==> src/rtl/ret_addr_stack_pkg.sv <==
// Shared constants and helpers for the return-address stack.
// Exports: RAS_AW, RAS_DEPTH and cnt_w(), the occupancy counter width.
package ret_addr_stack_pkg;

    localparam int RAS_AW    = 8;
    localparam int RAS_DEPTH = 8;

    // One extra bit so the counter can represent "full" (== DEPTH).
    function automatic int cnt_w(input int depth);
        return $clog2(depth) + 1;
    endfunction

endpackage

==> src/rtl/ret_addr_stack_if.sv <==
// CALL/RET strobe and status bundle for the return-address stack.
// master: control unit (drives strobes); slave: the stack itself.
interface ret_addr_stack_if
    import ret_addr_stack_pkg::*;
#(
    parameter int AW = RAS_AW,
    parameter int CW = cnt_w(RAS_DEPTH)
);
    logic          push;
    logic          pop;
    logic [AW-1:0] ip_in;
    logic          clear_err;
    logic [AW-1:0] ret_addr;
    logic          ret_valid;
    logic [AW-1:0] top_addr;
    logic [CW-1:0] count;
    logic          full;
    logic          empty;
    logic          overflow;
    logic          underflow;

    modport master (
        output push, pop, ip_in, clear_err,
        input  ret_addr, ret_valid, top_addr, count,
        input  full, empty, overflow, underflow
    );

    modport slave (
        input  push, pop, ip_in, clear_err,
        output ret_addr, ret_valid, top_addr, count,
        output full, empty, overflow, underflow
    );
endinterface

==> src/rtl/ras_regfile.sv <==
// DEPTH x AW storage: one synchronous write port, one async read port.
// Ports: clk, i_we, i_waddr, i_wdata, i_raddr, o_rdata.
module ras_regfile #(
    parameter int DEPTH = 8,
    parameter int AW    = 8,
    parameter int PW    = $clog2(DEPTH)
) (
    input  logic          clk,
    input  logic          i_we,
    input  logic [PW-1:0] i_waddr,
    input  logic [AW-1:0] i_wdata,
    input  logic [PW-1:0] i_raddr,
    output logic [AW-1:0] o_rdata
);
    logic [AW-1:0] r_mem [DEPTH];

    always_ff @(posedge clk) begin
        if (i_we) begin
            r_mem[i_waddr] <= i_wdata;
        end
    end

    assign o_rdata = r_mem[i_raddr];
endmodule

==> src/rtl/ret_addr_stack.sv <==
// Return-address LIFO: CALL pushes ip_in+1, RET pops into ret_addr.
// Ports: clk, rst (sync, active-high), bus (ret_addr_stack_if.slave).
module ret_addr_stack
    import ret_addr_stack_pkg::*;
#(
    parameter int DEPTH = RAS_DEPTH,
    parameter int AW    = RAS_AW
) (
    input  logic             clk,
    input  logic             rst,
    ret_addr_stack_if.slave  bus
);
    localparam int CW = cnt_w(DEPTH);
    localparam int PW = $clog2(DEPTH);
    localparam logic [CW-1:0] DEPTH_C = CW'(DEPTH);

    logic [CW-1:0] r_count;
    logic [AW-1:0] r_ret_addr;
    logic          r_ret_valid;
    logic          r_overflow;
    logic          r_underflow;

    logic          w_full;
    logic          w_empty;
    logic          w_do_pop;
    logic          w_we;
    logic          w_of_set;
    logic          w_uf_set;
    logic [PW-1:0] w_rd_idx;
    logic [PW-1:0] w_wr_idx;
    logic [AW-1:0] w_wdata;
    logic [AW-1:0] w_rd_data;

    assign w_full   = (r_count == DEPTH_C);
    assign w_empty  = (r_count == '0);
    assign w_do_pop = bus.pop && !w_empty;

    // A simultaneous accepted pop frees the top slot, so a push
    // is legal even when full; it then overwrites that slot.
    assign w_we     = bus.push && (!w_full || w_do_pop);
    assign w_of_set = bus.push && w_full && !w_do_pop;
    assign w_uf_set = bus.pop && w_empty;

    assign w_rd_idx = PW'(r_count - 1'b1);
    assign w_wr_idx = w_do_pop ? w_rd_idx : PW'(r_count);
    assign w_wdata  = bus.ip_in + AW'(1);

    ras_regfile #(
        .DEPTH (DEPTH),
        .AW    (AW)
    ) u_regfile (
        .clk     (clk),
        .i_we    (w_we),
        .i_waddr (w_wr_idx),
        .i_wdata (w_wdata),
        .i_raddr (w_rd_idx),
        .o_rdata (w_rd_data)
    );

    always_ff @(posedge clk) begin
        if (rst) begin
            r_count     <= '0;
            r_ret_addr  <= '0;
            r_ret_valid <= 1'b0;
            r_overflow  <= 1'b0;
            r_underflow <= 1'b0;
        end else begin
            r_ret_valid <= w_do_pop;
            if (w_do_pop) begin
                r_ret_addr <= w_rd_data;
            end

            if (w_we && !w_do_pop) begin
                r_count <= r_count + 1'b1;
            end else if (w_do_pop && !w_we) begin
                r_count <= r_count - 1'b1;
            end

            // Setting an error wins over a same-cycle clear.
            if (w_of_set) begin
                r_overflow <= 1'b1;
            end else if (bus.clear_err) begin
                r_overflow <= 1'b0;
            end

            if (w_uf_set) begin
                r_underflow <= 1'b1;
            end else if (bus.clear_err) begin
                r_underflow <= 1'b0;
            end
        end
    end

    assign bus.ret_addr  = r_ret_addr;
    assign bus.ret_valid = r_ret_valid;
    assign bus.top_addr  = w_empty ? '0 : w_rd_data;
    assign bus.count     = r_count;
    assign bus.full      = w_full;
    assign bus.empty     = w_empty;
    assign bus.overflow  = r_overflow;
    assign bus.underflow = r_underflow;
endmodule

==> src/flat_wrapper.sv <==
// flat-port wrapper written by rule: the top's interface ports become plain ports
module ret_addr_stack_flat import ret_addr_stack_pkg::*;
#(
    parameter int DEPTH = RAS_DEPTH,
    parameter int AW    = RAS_AW
)
  (clk, rst, bus_push, bus_pop, bus_ip_in, bus_clear_err, bus_ret_addr, bus_ret_valid, bus_top_addr, bus_count, bus_full, bus_empty, bus_overflow, bus_underflow);
  ret_addr_stack_if #(.AW(AW), .CW(4)) bus_i ();
  input  logic clk;
  input  logic rst;
  input wire logic [$bits(bus_i.push)-1:0] bus_push;
  input wire logic [$bits(bus_i.pop)-1:0] bus_pop;
  input wire logic [$bits(bus_i.ip_in)-1:0] bus_ip_in;
  input wire logic [$bits(bus_i.clear_err)-1:0] bus_clear_err;
  output wire logic [$bits(bus_i.ret_addr)-1:0] bus_ret_addr;
  output wire logic [$bits(bus_i.ret_valid)-1:0] bus_ret_valid;
  output wire logic [$bits(bus_i.top_addr)-1:0] bus_top_addr;
  output wire logic [$bits(bus_i.count)-1:0] bus_count;
  output wire logic [$bits(bus_i.full)-1:0] bus_full;
  output wire logic [$bits(bus_i.empty)-1:0] bus_empty;
  output wire logic [$bits(bus_i.overflow)-1:0] bus_overflow;
  output wire logic [$bits(bus_i.underflow)-1:0] bus_underflow;
  assign bus_i.push = bus_push;
  assign bus_i.pop = bus_pop;
  assign bus_i.ip_in = bus_ip_in;
  assign bus_i.clear_err = bus_clear_err;
  assign bus_ret_addr = bus_i.ret_addr;
  assign bus_ret_valid = bus_i.ret_valid;
  assign bus_top_addr = bus_i.top_addr;
  assign bus_count = bus_i.count;
  assign bus_full = bus_i.full;
  assign bus_empty = bus_i.empty;
  assign bus_overflow = bus_i.overflow;
  assign bus_underflow = bus_i.underflow;
  ret_addr_stack #(.DEPTH(DEPTH), .AW(AW)) u_core (.clk(clk), .rst(rst), .bus(bus_i));
endmodule
==> config.mk <==
export PLATFORM = asap7
export DESIGN_NAME = ret_addr_stack_flat
export DESIGN_NICKNAME = d
export VERILOG_FILES = /design/src/rtl/ret_addr_stack_pkg.sv /design/src/rtl/ret_addr_stack_if.sv /design/src/rtl/ras_regfile.sv /design/src/rtl/ret_addr_stack.sv /design/src/flat_wrapper.sv
export SDC_FILE = /design/constraint.sdc
export NUM_CORES = 1
export LEC_CHECK = 0
export ABC_AREA = 1
export ABC_CLOCK_PERIOD_IN_PS = 542
export BUFFER_PORTS_ARGS = -buffer_cell BUFx4_ASAP7_75t_R
export CAP_MARGIN = 20
export CORE_ASPECT_RATIO = 1.1
export CORE_MARGIN = 2
export CORE_UTILIZATION = 61
export CORNER = WC
export DETAILED_ROUTE_END_ITERATION = 16
export GPL_TIMING_DRIVEN = 0
export PLACE_DENSITY = 0.88
export SYNTH_ARGS = -nofsm -noshare
export SYNTH_HDL_FRONTEND = slang
export SYNTH_SLANG_ARGS = --single-unit
==> constraint.sdc <==
# times in ps, capacitances in fF
create_clock -name clk -period 542 [get_ports clk]
set_clock_uncertainty 5 [all_clocks]
set_input_delay 81.3 -clock clk [delete_from_list [all_inputs] [get_ports clk]]
set_output_delay 81.3 -clock clk [all_outputs]
set_load 2 [all_outputs]
# ---- Word level (Yosys, flattened, before mapping)
# Memory sizes are Yosys's and may differ from the RTL's.
# Cells that the tools add are included.
dict set report totals {
  ff_bits 15
  latch_bits 0
  mem_bits_rw 64
  mem_bits_ro 0
  input_bits 13
  output_inout_bits 25
  wordCells 35
  memories 1
}
# memory depth width rd rd_clocked_by_memory_dff write_ports line
set memory_table {}
lappend memory_table {u_core.u_regfile.r_mem 8 8 1 0 1 ras_regfile.sv:15} ;# logic [AW-1:0] r_mem [DEPTH];
dict set report op_classes {
  n_addsub 3
  mul 0
  div_mod_pow 0
  order_cmp 0
  eq_ne 1
  shift 0
  n_mux 9
  bitwise 0
  n_reduce_logical 16
}
# op count
set op_table {}
lappend op_table {{$add 8x1->8 const B} 1}
lappend op_table {{$mux 4} 2}
lappend op_table {{$mux 8} 1}
lappend op_table {{$logic_and 1x1->1} 7}
lappend op_table {{$reduce_bool 2->1} 3}
lappend op_table {{$mux 1} 5}
lappend op_table {{$add 4x1->4 const B} 1}
lappend op_table {{$eq 4x4->1 const B} 1}
lappend op_table {{$logic_not 1->1} 4}
lappend op_table {{$logic_not 4->1} 1}
lappend op_table {{$sub 4x1->4 const B} 1}
lappend op_table {{$mux 3} 1}
lappend op_table {{$logic_or 1x1->1} 1}

# ---- Depth between registers and ports, before layout
# Gate-level depths: netlist of run 1.
dict set report depth {
  depth_word 9
  mapped_depth 10
  depth_no_buf 9
}

# ---- Modules after synthesis
# A second synthesis of run 1 with hierarchy kept.
dict set report unflattened {
  cells_unflattened 466
  area_unflattened_um2 61.367
}
# module n_inst cells_per_inst area_per_inst_um2 seq_area_each_um2
set modules_own_cells {}
lappend modules_own_cells {ras_regfile 1 338 45.942 18.662}
lappend modules_own_cells {ret_addr_stack 1 128 15.426 4.374}

# ---- Worst setup path after synthesis of run 1
# No wires, ideal clock.
dict set report synth_timing {
  path_type {register to output}
  startpoint {register u_core.r_count[0], in the netlist u_core.bus.count[0]}
  endpoint {output port bus_top_addr[3]}
  t_arrival_ps 394.7
  t_required_ps 455.7
  path_slack_ps 61.0
  path_stages_with_launch 9
  path_buffers 2
  path_cell_list {DFFHQNx1 > BUFx12f > NOR2x1 > NOR2x2 > BUFx2 > NAND2x1 > NAND2x1 > OAI22x1 > NOR2x1}
}
dict set report synth_via {
  elab_chain_cells 3
  elab_cells_between_ends 4
  classes_between {1 x add/sub; 1 x mux; 1 x reduce/logical; 1 x memory}
}
# item line
set synth_lines {}
lappend synth_lines {{start, declared} ret_addr_stack.sv:17} ;# logic [CW-1:0] r_count;
lappend synth_lines {{start signal, assigned} ret_addr_stack.sv:74} ;# r_count <= r_count + 1'b1;
lappend synth_lines {{start signal, assigned} ret_addr_stack.sv:76} ;# r_count <= r_count - 1'b1;
lappend synth_lines {{$sub 4x1->4} ret_addr_stack.sv:44} ;# assign w_rd_idx = PW'(r_count - 1'b1);
lappend synth_lines {{$mem_v2 8x8} --}
lappend synth_lines {{$mux 8 *} ret_addr_stack.sv:96} ;# assign bus.top_addr = w_empty ? '0 : w_rd_data;
lappend synth_lines {{end, declared} flat_wrapper.sv:17} ;# output wire logic [$bits(bus_i.top_addr)-1:0] bus_top_addr;
# Mark *: on every way between the ends. The rest lies on a longest branch, timed or not.

# ---- Worst setup path in the final report of run 1
dict set report layout_timing {
  startpoint {register u_core.r_count[0], in the netlist u_core.bus.count[0]}
  endpoint {output port bus_top_addr[0]}
}
# Same word-level chain as after synthesis.

==> flow_summary.json, run 1 <==
{
  "drc": 0,
  "tns_ps": -214.6,
  "first_pass_iters": 4,
  "drt_iter0_markers": 103,
  "tritoncts": "built",
  "via_per_inst": 7.101,
  "m3_length_um": 803,
  "cts_root_buf": "BUFx2",
  "status": "complete, but fails checks",
  "syn_area_per_cell_um2": 0.1312,
  "synth-compound-area-share_pct": 37.92,
  "maxCapViolations": 0,
  "worstMarginPinSlew_ps": 156.6,
  "pwr_density_cell_mw_per_mm2": 9518,
  "synthXorXnorAreaFrac_pct": 2.662,
  "grt_max_degree": 14,
  "drt_wl_total_um": 1510,
  "dpl.hpwl_um": 1045,
  "rsz0062_at_grt": "true",
  "synthesis.nets": 518,
  "synth_warnings": 1,
  "synth_area_um2": 66.28,
  "final_nets": 612,
  "cts_max_path_buffers": 2,
  "yosysTopAreaCell": "DFFHQNx1",
  "syn_inst": 505,
  "critPathArrivalTime_ps": 489,
  "synth.area.top_cells": "DFFHQNx1 (35%), OAI21x1 (25%), INVx1 (5.8%), AOI22x1 (4.2%), NOR2x1 (3.6%)",
  "grtUsageTotal_pct": 8.608,
  "period_share_pct": 106.1,
  "fp.dieW_um": 13.94,
  "gp_congestion": 0.6347,
  "io-pin-count": 38,
  "port_buffers": 36,
  "final_antenna_net_count": 0,
  "netlist_top_cells_count": "OAI21x1 (143), INVx1 (88), DFFHQNx1 (79)",
  "ys.flop_type": "DFFHQNx1",
  "criticalPathCategory": "reg -> out",
  "fp.coreArea_um2": 104.1,
  "cpLargestDelayFamily": "buffers and inverters",
  "dieArea_um2": 208.1,
  "top_layer_used": "M5",
  "drive_gt1_share_pct": 28.64,
  "rows": 39,
  "post-place-ws_ps": -23.55,
  "start_kind": "register",
  "cts_buffers": 9,
  "clkTransAtPathRegs_ps": 64,
  "synth-seq-cells": 79,
  "start_util_pct": 63.70,
  "area_growth_pct": 20.85,
  "yosys.area_share.simple_pct": 13.59,
  "synth-seq-area-share_pct": 34.76,
  "ctsHoldBuffers": 0,
  "relSlewSlack_pct": 51.07,
  "grt_pass1_vias": 4446,
  "vdd_drop_max_v": 0.004662,
  "fp.dieH_um": 14.93,
  "async_reset_ff_share_pct": 0,
  "violations": "setup timing",
  "clk_latency_ps": 104,
  "synth_most_common_cell": "OAI21x1",
  "synth_top_area_share_pct": 34.76,
  "grt_pass1_wl_um": 2302,
  "hp-class": "in -> reg",
  "cp_max_fo": 10,
  "min_period_ps": 574.9,
  "diodes": 0,
  "setup_ws_ps": -32.85,
  "synth_comb_area_leader": "compound AO/OA/AOI/OAI gates",
  "wl_per_cell_um": 2.214,
  "clock-sinks": 79,
  "leakagePower_nw": 976.3,
  "fmaxAchievable_ghz": 1.740,
  "ys_types": 32,
  "wl_m4_um": 150,
  "cts_max_level": 3,
  "cp_num_buf_inv": 3,
  "maxSlewViolCount": 0,
  "vias": 4843,
  "grt.overflow.total": 0,
  "end_kind": "primary output",
  "slowest_stage": "DFFHQNx1",
  "setup_viol": 8,
  "crit_chain": "BUFx12 > NAND3x1 > NAND2x1 > BUFx6f > AO21x1 > OAI21x1 > NOR2x1 > BUFx4f",
  "required_ps": 456,
  "wl_m2_um": 514,
  "slowest_delay_ps": 92,
  "synthAdderAreaFrac_pct": 0,
  "hold_viol": 0
}
==> flip-flops by register name (all words and copies together), names as in the netlist <==
| register | cells |
|---|---|
| u_core.bus.count | 4 |
| u_core.bus.overflow | 1 |
| u_core.bus.underflow | 1 |
| u_core.u_regfile.r_mem | 64 |
| u_core.bus.ret_addr | 8 |
| u_core.bus.ret_valid | 1 |
==> worst register-to-register path: cells and delay by family, from the launching register on <==
kind	cells	stage delay, ps
simple gates	2	79
buf+inv	3	147
xor+xnor	1	75
flops	1	91
compound gates	3	112
==> through the flow <==
stage,hold slack [ps],total power (W),cells,utilization (%),area (um^2)
floorplan,81.66,0.0005541,505,-,66.28
global placement,83.41,0.0006047,619,69.41,72.23
detailed placement,83.64,0.0006117,619,69.41,72.23
CTS,11.29,0.0007477,666,75.79,78.86
global route,3.613,0.0007858,682,76.98,80.10
finish,10.99,0.0007625,682,76.98,80.10
==> worst paths after layout <==
kind                                start                            to  slack [ps]  depth (start not counted)
min reg2reg  u_core.u_regfile.r_mem[7][7]  u_core.u_regfile.r_mem[7][7]          84                          3
max reg2reg           u_core.bus.count[0]  u_core.u_regfile.r_mem[6][4]          10                          9
max                   u_core.bus.count[0]               bus_top_addr[0]         -33                          8
min                                   rst        u_core.bus.ret_addr[0]          11                          3
==> cell type report <==
type                    count  area (um^2)
plain buffers              25        3.951
clock buffers              14        2.012
clock inverters             2       0.1458
fillers                   467        23.95
inverters                  91        4.184
multi-input cells         309        36.25
flip-flops and latches     79        23.04
well taps                  78        2.274
repair buffers             84        8.252
==> cells by family after synthesis <==
group / Yosys count
AO/OA/AOI/OAI: 214
XOR/XNOR: 11
buffers and inverters: 117
flip-flops: 79
AND/OR/NAND/NOR: 84
==> per-layer routing <==
layer	vias to the layer above	GRT usage, %
M6	0	0
M4	45	2.061
M7	-	0.05442
M1	1847	-
M3	308	18.39
M5	0	2.621
M2	2643	18.42
==> power breakdown <==
group          internal, W  switching [W]  total, W  leakage (nW)
sequential        0.000237      0.0000271  0.000264           228
combinational     0.000165       0.000226  0.000392           709
clock            0.0000568      0.0000487  0.000106          39.8
==> what timing repair did <==
action | 4_1_cts | 5_1_grt
endpoints found under the setup margin | 11 | 65
setup buffers | 30 | 16
pin swaps | 19 | 5
gates cloned | 2 | 0
gates resized for setup | 62 | 2
==> layout by cell type, fill, tap and decap left out, drive strengths merged <==
cell    synthesis  routed
OAI21         143     143
BUF            26     123
INV            91      93
DFFHQN         79      79
NAND2          36      36
NOR2           31      31
AOI22          19      19
AOI21          18      18
AO21           18      18
XOR2            8       8
NAND3           8       8
AO22            7       7
OA21            5       5
AND2            4       4
OAI22           3       3
XNOR2           3       3
OR3             2       2
OA22            1       1
NOR3            1       1
AND3            1       1
AND4            1       1
No activity file was read; power rests on OpenSTA's default activity.
==> run 2, diff against run 1 <==
--- a/config.mk
+++ b/config.mk
@@ -6,16 +6,16 @@
 export NUM_CORES = 1
 export LEC_CHECK = 0
 export ABC_AREA = 1
-export ABC_CLOCK_PERIOD_IN_PS = 542
+export ABC_CLOCK_PERIOD_IN_PS = 510
 export BUFFER_PORTS_ARGS = -buffer_cell BUFx4_ASAP7_75t_R
 export CAP_MARGIN = 20
 export CORE_ASPECT_RATIO = 1.1
 export CORE_MARGIN = 2
-export CORE_UTILIZATION = 61
+export CORE_UTILIZATION = 55
 export CORNER = WC
 export DETAILED_ROUTE_END_ITERATION = 16
 export GPL_TIMING_DRIVEN = 0
-export PLACE_DENSITY = 0.88
+export PLACE_DENSITY = 0.85
 export SYNTH_ARGS = -nofsm -noshare
 export SYNTH_HDL_FRONTEND = slang
 export SYNTH_SLANG_ARGS = --single-unit
==> constraint.sdc (replaced) <==
# times in ps, capacitances in fF
create_clock -name clk -period 510 [get_ports clk]
set_clock_uncertainty 5 [all_clocks]
set_input_delay 76.5 -clock clk [delete_from_list [all_inputs] [get_ports clk]]
set_output_delay 76.5 -clock clk [all_outputs]
set_load 2 [all_outputs]
==> run 2 against run 1 <==
Net effect: the run still ends with setup timing unresolved; global-route usage fell by 0.82 points; first-iteration DRC count grew 32%; cell count grew 3.1%; register-to-register slack got worse by 9 ps; via count is 1.0% higher; setup slack lost 29 ps; clock power rose by 18%; non-clock buffer count up 14; die area up 7.8%; critical path type unchanged.
==> flow_summary.json, run 2 (synthesis results as in run 1) <==
{
  "status": "complete, but fails checks",
  "violations": "setup timing",
  "relSlewSlack_pct": 46.08,
  "wl_per_cell_um": 2.148,
  "clkTransAtPathRegs_ps": 37,
  "fp.coreArea_um2": 117.6,
  "worstMarginPinSlew_ps": 172.5,
  "rows": 42,
  "dieArea_um2": 224.4,
  "first_pass_iters": 3,
  "cts_max_path_buffers": 2,
  "grt_max_degree": 14,
  "rsz0062_at_grt": "true",
  "area_growth_pct": 23.78,
  "tritoncts": "built",
  "fp.dieW_um": 14.47,
  "drt_iter0_markers": 136,
  "n_fill_cell": 504,
  "grt.overflow.total": 0,
  "end_kind": "primary output",
  "period_share_pct": 112.2,
  "port_buffers": 36,
  "setup_ws_ps": -62.04,
  "placed_cells": 625,
  "vdd_drop_max_v": 0.004638,
  "setup_viol": 8,
  "largest_reg_flops": 64,
  "fmaxAchievable_ghz": 1.748,
  "ctsHoldBuffers": 0,
  "grt_pass1_vias": 4286,
  "layoutNonFillerInstCount": 703,
  "clk_latency_ps": 95,
  "final_antenna_net_count": 0,
  "start_util_pct": 56.37,
  "final_nets": 627,
  "grt_pass1_wl_um": 2231,
  "cts_root_buf": "BUFx4",
  "vias": 4893,
  "grtUsageTotal_pct": 7.785,
  "drc": 0,
  "fp.dieH_um": 15.51,
  "drive_gt1_share_pct": 31.66,
  "hp-class": "in -> reg",
  "min_period_ps": 572.0,
  "criticalPathCategory": "reg -> out",
  "p_total_w": 0.0008361,
  "cts_buffers": 9,
  "cp_max_fo": 8,
  "post-place-ws_ps": -61.66,
  "start_kind": "register",
  "regMostFlops": "u_core.u_regfile.r_mem",
  "maxSlewViolCount": 0,
  "cts_max_level": 3,
  "whs_ps": 22.13,
  "io-pin-count": 38,
  "pwr_density_cell_mw_per_mm2": 10190,
  "maxCapViolations": 0,
  "critPathArrivalTime_ps": 491,
  "required_ps": 429,
  "hold_viol": 0,
  "dpl.hpwl_um": 1047,
  "clock-sinks": 79,
  "via_per_inst": 6.960,
  "leakagePower_nw": 1005,
  "diodes": 0,
  "fin_util_pct": 69.78,
  "gp_congestion": 0.6067,
  "final_common_cell": "OAI21x1",
  "final_cell_mix": "OAI21x1 (143), INVx1 (85), DFFHQNx1 (79), BUFx2 (52), BUFx4 (36)",
  "drt_wl_total_um": 1510
}
-- run 2: cell count changes in the layout (fill, tap and decap cells not counted), moves of 3 or more --
cell | previous run | this run
BUFx4 | 28 | 36
BUFx2 | 49 | 52
NAND2x2 | 15 | 19
BUFx6f | 20 | 25
NAND2x1 | 21 | 17
-- run 2: what timing repair did --
action                                  in CTS  in global routing
endpoints found under the setup margin      31                 67
pin swaps                                   17                 20
resized for setup                           63                 17
setup buffers                               33                 25
cloned                                       2                  3
-- run 2: critical path, stage by stage, from the launching register on --
cell,delay (ps)
DFFHQNx1,85
BUFx12,51
AND2x4,36
BUFx12f,28
NOR2x2,24
BUFx6f,37
AOI22x1,22
NAND2x1,28
OAI21x1,28
NOR2x1,25
BUFx6f,28
-- run 2: final cells by class --
type	instances	area, um^2	share of cell area [%]
Inverter	91	4.184	5.100
Timing Repair Buffer	97	9.054	11.04
Clock buffer	15	2.391	2.915
Tap cell	84	2.449	2.986
Multi-Input combinational cell	309	36.54	44.54
Buffer	26	4.214	5.136
Timing Repair inverter	1	0.07290	0.08886
Clock inverter	1	0.1021	0.1244
Sequential cell	79	23.04	28.08
-- run 2: worst paths after layout --
path | start | endpoint | slack (ps) | cells past startpoint
worst max-delay path | u_core.bus.count[0] | bus_top_addr[6] | -62 | 10
worst min register to register | u_core.u_regfile.r_mem[6][7] | u_core.u_regfile.r_mem[6][7] | 84 | 3
worst min-delay path | rst | u_core.bus.ret_addr[7] | 22 | 3
worst max register to register | u_core.bus.count[0] | u_core.u_regfile.r_mem[6][2] | 1 | 12
-- run 2: power breakdown --
group | switching (W) | internal, W | total, W
sequential | 0.0000297 | 0.000252 | 0.000282
clock | 0.0000518 | 0.0000736 | 0.000125
combinational | 0.000244 | 0.000184 | 0.000428
-- run 2: per-stage QoR --
stage               area [um^2]  setup TNS (ps)
global route              82.04          -786.0
global placement          72.40          -383.1
floorplan                 66.28               0
CTS                       79.42          -366.2
detailed placement        72.40          -461.2
finish                    82.04          -401.6
-- run 2: per-layer routing --
metal  track usage [%]  up-vias  routed length (um)  share of wire (%)
M7                   0        -                   0                  0
M6                   0        0                   0                  0
M5               2.154        0                  32                2.1
M4               2.302       32                 180                 12
M3               15.77      326                 759                 50
M2               17.45     2658                 537                 36
M1                   -     1877                   -                  -
